## src/rtl/button_debouncer.sv

```systemverilog
// Push-button debouncer for the LFOSC (~10 kHz) domain.
//
// Synchronizes a raw, bouncing button pin and runs a four-state FSM. A level change is
// accepted only after it has been stable for DEBOUNCE_CYCLES clocks. The block reports
// accepted presses, releases and long holds as one-cycle strobes, and keeps a running
// press count.
//
// Ports:
//   clk           system clock (LFOSC domain)
//   rst_n         asynchronous active-low reset
//   btn_pin       raw asynchronous button pin
//   btn_level     debounced pressed level, 1 = pressed
//   press_pulse   one-cycle strobe on an accepted press
//   release_pulse one-cycle strobe on an accepted release
//   long_pulse    one-cycle strobe when a hold reaches LONG_CYCLES
//   press_count   count of accepted presses, wraps modulo 2^CNT_W
module button_debouncer #(
  parameter int unsigned DEBOUNCE_CYCLES = 500,
  parameter int unsigned LONG_CYCLES     = 10000,
  parameter bit          ACTIVE_LOW      = 1'b1,
  parameter int unsigned CNT_W           = 8
) (
  input  logic             clk,
  input  logic             rst_n,
  input  logic             btn_pin,
  output logic             btn_level,
  output logic             press_pulse,
  output logic             release_pulse,
  output logic             long_pulse,
  output logic [CNT_W-1:0] press_count
);

  localparam int unsigned DebW  = $clog2(DEBOUNCE_CYCLES + 1);
  localparam int unsigned HoldW = $clog2(LONG_CYCLES + 1);

  typedef enum logic [1:0] {StIdle, StArming, StHeld, StDisarming} state_e;

  state_e             state_q, state_d;
  logic               sync1_q, sync2_q;
  logic [DebW-1:0]    deb_q, deb_d;
  logic [HoldW-1:0]   hold_q, hold_d;
  logic               long_done_q, long_done_d;
  logic               level_q, level_d;
  logic               press_q, press_d;
  logic               release_q, release_d;
  logic               long_q, long_d;
  logic [CNT_W-1:0]   count_q, count_d;
  logic               act;

  // Pin level after synchronization, normalized so that 1 means pressed.
  assign act = sync2_q ^ ACTIVE_LOW;

  always_ff @(posedge clk or negedge rst_n) begin
    if (!rst_n) begin
      // Load the synchronizer with the released level so that a pin which is still
      // held after reset has to pass a full debounce again.
      sync1_q     <= ACTIVE_LOW;
      sync2_q     <= ACTIVE_LOW;
      state_q     <= StIdle;
      deb_q       <= '0;
      hold_q      <= '0;
      long_done_q <= 1'b0;
      level_q     <= 1'b0;
      press_q     <= 1'b0;
      release_q   <= 1'b0;
      long_q      <= 1'b0;
      count_q     <= '0;
    end else begin
      sync1_q     <= btn_pin;
      sync2_q     <= sync1_q;
      state_q     <= state_d;
      deb_q       <= deb_d;
      hold_q      <= hold_d;
      long_done_q <= long_done_d;
      level_q     <= level_d;
      press_q     <= press_d;
      release_q   <= release_d;
      long_q      <= long_d;
      count_q     <= count_d;
    end
  end

  always_comb begin
    state_d     = state_q;
    deb_d       = deb_q;
    hold_d      = hold_q;
    long_done_d = long_done_q;
    level_d     = level_q;
    press_d     = 1'b0;
    release_d   = 1'b0;
    long_d      = 1'b0;
    count_d     = count_q;

    // The hold timer runs in both pressed states, so a bounce during a hold does not
    // disturb the timing of the long-press strobe.
    if (state_q == StHeld || state_q == StDisarming) begin
      if (hold_q != HoldW'(LONG_CYCLES)) begin
        hold_d = hold_q + HoldW'(1);
      end
      if (hold_q == HoldW'(LONG_CYCLES - 1) && !long_done_q) begin
        long_d      = 1'b1;
        long_done_d = 1'b1;
      end
    end

    unique case (state_q)
      StIdle: begin
        if (act) begin
          state_d = StArming;
          deb_d   = '0;
        end
      end
      StArming: begin
        if (!act) begin
          state_d = StIdle;
        end else if (deb_q == DebW'(DEBOUNCE_CYCLES - 1)) begin
          state_d     = StHeld;
          level_d     = 1'b1;
          press_d     = 1'b1;
          count_d     = count_q + CNT_W'(1);
          hold_d      = '0;
          long_done_d = 1'b0;
        end else begin
          deb_d = deb_q + DebW'(1);
        end
      end
      StHeld: begin
        if (!act) begin
          state_d = StDisarming;
          deb_d   = '0;
        end
      end
      StDisarming: begin
        if (act) begin
          state_d = StHeld;
        end else if (deb_q == DebW'(DEBOUNCE_CYCLES - 1)) begin
          // A long strobe set above on this same cycle is kept. Only the flag is cleared.
          state_d     = StIdle;
          level_d     = 1'b0;
          release_d   = 1'b1;
          long_done_d = 1'b0;
        end else begin
          deb_d = deb_q + DebW'(1);
        end
      end
      default: state_d = StIdle;
    endcase
  end

  assign btn_level     = level_q;
  assign press_pulse   = press_q;
  assign release_pulse = release_q;
  assign long_pulse    = long_q;
  assign press_count   = count_q;

endmodule

```

## config.mk

```make
export PLATFORM = ihp-sg13g2
export DESIGN_NAME = button_debouncer
export DESIGN_NICKNAME = d
export VERILOG_FILES = /design/src/rtl/button_debouncer.sv
export SDC_FILE = /design/constraint.sdc
export NUM_CORES = 1
export LEC_CHECK = 0
export BUFFER_PORTS_ARGS = -buffer_cell sg13g2_buf_2
export CELL_PAD_IN_SITES_DETAIL_PLACEMENT = 0
export CELL_PAD_IN_SITES_GLOBAL_PLACEMENT = 1
export CORE_MARGIN = 24
export CORE_UTILIZATION = 48
export CTS_CLUSTER_DIAMETER = 50
export CTS_CLUSTER_SIZE = 7
export DETAILED_ROUTE_END_ITERATION = 10
export PLACE_DENSITY = 0.92
export SYNTH_ARGS = -nofsm -noshare
export SYNTH_HDL_FRONTEND = slang
export SYNTH_SLANG_ARGS = --single-unit
```

## constraint.sdc

```tcl
create_clock -name clk -period 1.6 [get_ports clk]
set_clock_uncertainty 0.05 [all_clocks]
set_input_delay 0.24 -clock clk [delete_from_list [all_inputs] [get_ports clk]]
set_output_delay 0.24 -clock clk [all_outputs]
set_load 0.01 [all_outputs]
```

==> results of run 1 <==
-- worst max-delay path: stages (launching register included) --
cell and delay (ns):
dfrbpq_1 0.20, nand4_1 0.19, nor4_2 0.19, and2_1 0.21
buf_1 0.20, nor2_1 0.08
-- placed cells by master (no fill, tap or decap) --
cell type | netlist | routed
a21oi_1 | 5 | 5
a22oi_1 | 2 | 2
and2_1 | 3 | 3
and3_1 | 1 | 1
and4_1 | 3 | 3
buf_1 | 5 | 14
buf_2 | 1 | 15
buf_4 | 1 | 9
dfrbpq_1 | 40 | 40
inv_1 | 12 | 12
nand2_1 | 11 | 11
nand2b_1 | 3 | 3
nand3_1 | 8 | 8
nand3b_1 | 1 | 1
nand4_1 | 9 | 9
nor2_1 | 22 | 22
nor2b_1 | 2 | 2
nor3_1 | 10 | 10
nor4_1 | 4 | 4
nor4_2 | 3 | 3
o21ai_1 | 9 | 9
or3_1 | 3 | 3
or4_1 | 2 | 2
xnor2_1 | 12 | 12
xor2_1 | 15 | 15
-- power breakdown --
group / total (W) / switching [W] / internal [W]
Sequential: 0.00140 / 0.0000214 / 0.00138
Clock: 0.000413 / 0.000207 / 0.000206
Combinational: 0.0000545 / 0.0000356 / 0.0000189
Total: 0.00187 / 0.000264 / 0.00160
-- worst max-delay path by stage --
stage / start / endpoint / depth (start not counted)
2_1_floorplan: deb_q[6]$_DFFE_PN0P_ / press_count[5]$_DFFE_PN0P_ / 5
3_3_place_gp: deb_q[4]$_DFFE_PN0P_ / hold_q[4]$_DFF_PN0_ / 5
3_5_place_dp: deb_q[5]$_DFFE_PN0P_ / hold_q[6]$_DFF_PN0_ / 5
4_1_cts: deb_q[6]$_DFFE_PN0P_ / hold_q[6]$_DFF_PN0_ / 5
5_1_grt: deb_q[6]$_DFFE_PN0P_ / hold_q[6]$_DFF_PN0_ / 5
6_report: deb_q[6]$_DFFE_PN0P_ / hold_q[6]$_DFF_PN0_ / 5
-- layout make-up --
| class | count | area share |
|---|---|---|
| multi-input cells | 128 | 0.362 |
| inverters | 12 | 0.0174 |
| repair buffers | 29 | 0.0633 |
| flip-flops and latches | 40 | 0.522 |
| clock buffers | 9 | 0.0348 |
-- per-layer routing --
metal / track usage / vias up / part of all wire
Metal1: - / 732 / -
Metal2: 0.107 / 624 / 0.51
Metal4: 0 / 3 / 0.020
Metal5: 0 / - / 0.0012
Metal3: 0.0666 / 24 / 0.47
-- cells by family after synthesis --
| family | share of synthesized area |
|---|---|
| AND/OR/NAND/NOR | 0.236 |
| buffers and inverters | 0.0429 |
| flip-flops | 0.565 |
| XOR/XNOR | 0.113 |
| AO/OA/AOI/OAI | 0.0429 |
-- metrics by stage --
stage,std cells,util
2_1_floorplan,188,-
3_3_place_gp,209,0.537
3_5_place_dp,209,0.537
4_1_cts,218,0.556
5_1_grt,218,0.556
6_report,218,0.556
-- state kept, by name, indices dropped and copies added, names as in the netlist --
name and flops:
hold_q 14, deb_q 9, press_count 8, state_q 2
btn_level 1, long_done_q 1, long_pulse 1, press_pulse 1
release_pulse 1, sync1_q 1, sync2_q 1
==> flow_summary_export.csv, run 1 <==
group,metric,value,unit
synthesis,ys_warn_count,1,
placed_design,gp_congestion,0.482,
status,outcome,"finished, final reports clean",
synthesis,synthesis.area,0.00347,sq mm
min_path,hold_class,"primary input to register",
layout,n_fill_cell,381,
power,peakVddDrop,0.00340,V
synthesis,ys_ff_latch,40,
synthesis,ys_seq_area_frac,0.565,
floorplanning,io_pins,15,
timing,drv_fanout,0,
placed_design,dpl_cell_area,0.00362,sq mm
timing,fin_crit_sh,0.786,
floorplanning,core.rowCount,21,
synthesis,synthTopCellsByArea,"dfrbpq_1, xor2_1, xnor2_1",
global_routing,grt_first_pass_wirelength,8270,um
clock_network,clockBufferDepth,2,
drt,metal3WireLength,2310,um
setup_path,required,1.65,ns
floorplanning,die_x,133,um
floorplanning,start_util,0.514,
synthesis,syn_nets,191,
timing,hold_violations,0,
drt,wl,4890,um
placed_design,place_ws,0.346,ns
min_path,hold_path_end,"sync1_q$_DFF_PN1_",
power,power,0.00187,W
timing,setup_slack,0.342,ns
clock_network,clock-sinks,40,
clock_network,hold_buffers,0,
drt,drc,0,
synthesis,synth-main-ff-cell,"dfrbpq_1",
synthesis,synth.distinct_cells,26,
global_routing,grtUsageTotal,0.0423,
synthesis,yosysTopAreaCell,"dfrbpq_1",
layout,regArea,0.00196,sq mm
job,maxCapViolations,0,
layout,multi_input_area,0.00136,sq mm
layout,final_area,0.00375,sq mm
timing,tightest_slew,0.275,ns
min_path,min_from,"btn_pin",
drt,drt_iter0_markers,61,
setup_path,r2r_cells,5,
synthesis,synthTopCellsByCount,"dfrbpq_1, nor2_1, xor2_1, inv_1, xnor2_1",
timing,fmaxAchievable,795,MHz
floorplanning,dieHeight,133,um
synthesis,synthCells,188,
layout,drive_gt1_frac,0.124,
global_routing,antenna_found_initial,0,
timing,setup_viol,0,
drt,routed_via_density,6.34,
clock_network,clk_pin_slew,0.04,ns
drt,ant_nets,0,
placed_design,port_buffers,14,
setup_path,r2r-end,"hold_q[6]$_DFF_PN0_",
timing,relSlewSlack,0.890,
drt,wire_per_inst,22.4,um
clock_network,htreeDepth,3,
drt,wl_metal4,97,um
synthesis,synth.top_cell.area_share,0.565,
setup_path,r2r-start,"deb_q[6]$_DFFE_PN0P_",
synthesis,yosysMostFrequentCell,"dfrbpq_1",
power,p_leak,201,nW
floorplanning,design.die.area,0.0177,sq mm
timing,drv_slew,0,
setup_path,critPathArrivalTime,1.31,ns
clock_network,cts_resized,0,
global_routing,overflow,0,
clock_network,cts_setup_buffers,0,
global_routing,grt_max_degree,9,
timing,hold_ws,0.0715,ns
setup_path,worstPathMaxFanout,8,
timing,rsz0062_at_grt,"no",
drt,vias,1383,
placed_design,dp_hpwl,3680,um
floorplanning,tap_cells,0,
clock_network,root_buffer,"buf_4",
power,p_per_area,498,mW/mm^2
drt,wirelength_metal2,2480,um
global_routing,grt_pass1_vias,1416,
timing,min_period,1.26,ns
layout,antenna_cells,0,
synthesis,synth_area_per_cell,18.4,sq um
setup_path,worst-r2r-setup-slack,0.34,ns
timing,tns,0,ns
layout,area_growth_syn_to_layout,8.22,%
clock_network,tritoncts,"done",
clock_network,clk_latency,0.22,ns
setup_path,worstSetupStartpointType,"register",
layout,nNetsFinal,223,
floorplanning,coreArea,0.00674,sq mm
clock_network,cts_inserted_buffers,9,
setup_path,end_kind,"register",
min_path,whs_path_depth,2,
setup_path,path_class,"register to register",
drt,firstDrtPassIters,4,
No activity file was read; power rests on OpenSTA's default activity.
==> run 2: changes to the inputs <==
- ABC_AREA: default -> 1
- CORE_UTILIZATION: 48 -> 42
- PLACE_DENSITY: 0.92 -> 0.88
- clock period: 1.6 -> 1.06 ns (I/O delays scaled with it)
==> flow_summary_export.csv, run 2 <==
group,metric,value,unit
floorplanning,start_util,0.448,
synthesis,synthTopCellsByArea,"dfrbpq_1, nor2_1, nor3_1",
floorplanning,dieHeight,136,um
synthesis,synth_mux_area_frac,0,
layout,final_cell_mix,"buf_1, dfrbpq_1, buf_2, inv_1, nor2_2",
clock_network,clockBufferDepth,2,
synthesis,synth_comb_area_leader,"simple AND/OR/NAND/NOR gates",
floorplanning,io_pins,15,
synthesis,synth_area_per_cell,16.8,sq um
setup_path,crit_chain,"inv_2, nor4_2, buf_1, nand3_1, nand2b_1, inv_2, buf_8, nand3_1, buf_1, nand2_2, a21oi_1",
layout,largest_register_ffs,14,
synthesis,yosysMostFrequentCell,"dfrbpq_1",
power,clock_power_share,0.243,
synthesis,synthesis.area,0.00327,sq mm
synthesis,synthCells,195,
status,outcome,"finished with violations",
setup_path,worst_path_largest_cell_delay,0.20,ns
clock_network,cts_inserted_buffers,9,
clock_network,clock-sinks,40,
timing,tightest_slew,0.234,ns
synthesis,synth_compound_gate_area_share,0.0538,
synthesis,synth-main-ff-cell,"dfrbpq_1",
synthesis,ys_ff_latch,40,
floorplanning,tap_cells,0,
power,intPower,0.00248,W
setup_path,crit_start,"deb_q[5]$_DFFE_PN0P_",
setup_path,required,1.11,ns
timing,fin_crit_sh,1.22,
drt,vias,1650,
synthesis,yosysTopAreaCell,"dfrbpq_1",
timing,setup_slack,-0.232,ns
synthesis,synth.distinct_cells,21,
synthesis,ys_warn_count,1,
floorplanning,design.die.area,0.0186,sq mm
drt,drt_iter0_markers,115,
timing,min_period,1.29,ns
layout,regMostFlops,"hold_q",
job,maxCapViolations,0,
timing,drv_slew,0,
setup_path,end_kind,"register",
timing,relSlewSlack,0.907,
drt,drc,0,
min_path,hold_class,"primary input to async pin",
drt,wl_metal4,257,um
layout,antenna_cells,0,
layout,fin_util,0.624,
global_routing,grt_max_degree,9,
setup_path,r2r-start,"deb_q[5]$_DFFE_PN0P_",
layout,drive_gt1_frac,0.308,
timing,tns,-3.18,ns
clock_network,htreeDepth,3,
layout,regArea,0.00197,sq mm
synthesis,synth.top_cell.area_share,0.599,
synthesis,ys_seq_area_frac,0.599,
timing,hold_ws,0.110,ns
timing,fmaxAchievable,774,MHz
power,power_switching,0.000393,W
power,peakVddDrop,0.00440,V
clock_network,tritoncts,"done",
setup_path,worstPathMaxFanout,3,
placed_design,port_buffers,14,
layout,n_fill_cell,382,
global_routing,grtUsageTotal,0.0446,
power,p_per_area,630,mW/mm^2
timing,hold_violations,0,
power,power,0.00287,W
global_routing,overflow,0,
power,p_comb_frac,0.034,
drt,wirelength_metal2,3600,um
synthesis,synthTopCellsByCount,"dfrbpq_1, nor2_1, inv_1, nand2_1, nor3_1",
setup_path,slowest_stage,"dfrbpq_2",
power,sw_frac_of_total,0.137,
clock_network,root_buffer,"buf_4",
synthesis,syn_nets,198,
timing,rsz0062_at_grt,"yes",
global_routing,antenna_found_initial,0,
drt,routed_via_density,5.41,
drt,firstDrtPassIters,4,
synthesis,synth-simple-area-share,0.262,
drt,metal3WireLength,2210,um
timing,drv_fanout,0,
floorplanning,core.rowCount,22,
placed_design,gp_congestion,0.459,
power,p_seq_frac,0.722,
drt,wire_per_inst,19.9,um
setup_path,critPathArrivalTime,1.34,ns
status,violations,"setup timing",
placed_design,place_ws,-0.137,ns
layout,area_growth_syn_to_layout,39.3,%
layout,nNetsFinal,304,
drt,wl,6070,um
clock_network,clk_pin_slew,0.04,ns
setup_path,path_class,"register to register",
placed_design,dp_hpwl,4060,um
power,p_leak,198,nW
drt,ant_nets,0,
clock_network,clk_latency,0.22,ns
floorplanning,coreArea,0.00730,sq mm
timing,setup_viol,34,
layout,final_common_cell,"buf_1",
layout,multi_input_area,0.00134,sq mm
global_routing,grt_pass1_vias,1559,
global_routing,grt_first_pass_wirelength,9090,um
floorplanning,die_x,136,um
setup_path,worstSetupStartpointType,"register",
synthesis,synthXorXnorAreaFrac,0.0355,
-- run 2: cell types whose count changed in the layout (fill, tap and decap cells not counted), sizes merged, moves of 4 or more --
| cell | delta |
|---|---|
| buf | +72 |
| inv | +16 |
| xor2 | -12 |
| nor3 | +9 |
| nand2 | +8 |
| nor2b | +7 |
| xnor2 | -7 |
| nor2 | +6 |
| a21oi | +4 |
-- run 2: final timing paths --
kind                                         endpoint  slack (ns)  cells after the start
max                              deb_q[6]$_DFFE_PN0P_       -0.23                     11
min                                 sync1_q$_DFF_PN1_        0.11                      1
max reg2reg                      deb_q[6]$_DFFE_PN0P_       -0.23                     11
min reg2reg                         sync2_q$_DFF_PN1_        0.15                      0
max in group asynchronous  press_count[0]$_DFFE_PN0P_        0.53                      3
min in group clk                    sync2_q$_DFF_PN1_        0.15                      0
-- run 2: logic make-up after synthesis --
group | count (synthesis)
XOR/XNOR | 8
flip-flops | 40
AND/OR/NAND/NOR | 99
buffers and inverters | 29
AO/OA/AOI/OAI | 19
-- run 2: through the flow --
step                      cells  cell area, sq um
final                       305              4560
after global placement      268              3890
after global routing        305              4560
after CTS                   297              4270
after floorplan             195              3310
after detailed placement    268              3890
-- run 2: what timing repair did --
| action | 4_1_cts | 5_1_grt |
|---|---|---|
| hold endpoints to repair | 1 | 0 |
| hold buffers | 1 | 0 |
| gates resized for setup | 22 | 44 |
| pin swaps | 16 | 22 |
| setup buffers | 15 | 15 |
| endpoints found under the setup margin | 34 | 36 |
-- run 2: power by group through the flow --
stage | combinational, W | clock [W] | sequential, W
3_3_place_gp | 0.0000748 | 0 | 0.00209
3_5_place_dp | 0.0000761 | 0 | 0.00209
5_1_grt | 0.000108 | 0.000773 | 0.00207
6_report | 0.0000981 | 0.000699 | 0.00207
2_1_floorplan | 0.0000234 | 0 | 0.00210
4_1_cts | 0.0000843 | 0.000717 | 0.00207
-- run 2: cell type report --
class,instances,area share
Sequential cell,40,0.432
Timing Repair Buffer,96,0.197
Multi-Input combinational cell,126,0.294
Clock buffer,15,0.0382
Inverter,28,0.0386
-- run 2: critical path: cells and delay by family (launching register included) --
kind / cells / cell delay, ns
AND/OR/NAND/NOR: 5 / 0.46
buffers and inverters: 5 / 0.40
flip-flops: 1 / 0.20
AO/OA/AOI/OAI: 1 / 0.06
-- run 2: per-layer routing --
layer	track usage	share of wire
Metal2	0.118	0.59
Metal3	0.0669	0.36
Metal4	0	0.042
Metal5	0	0
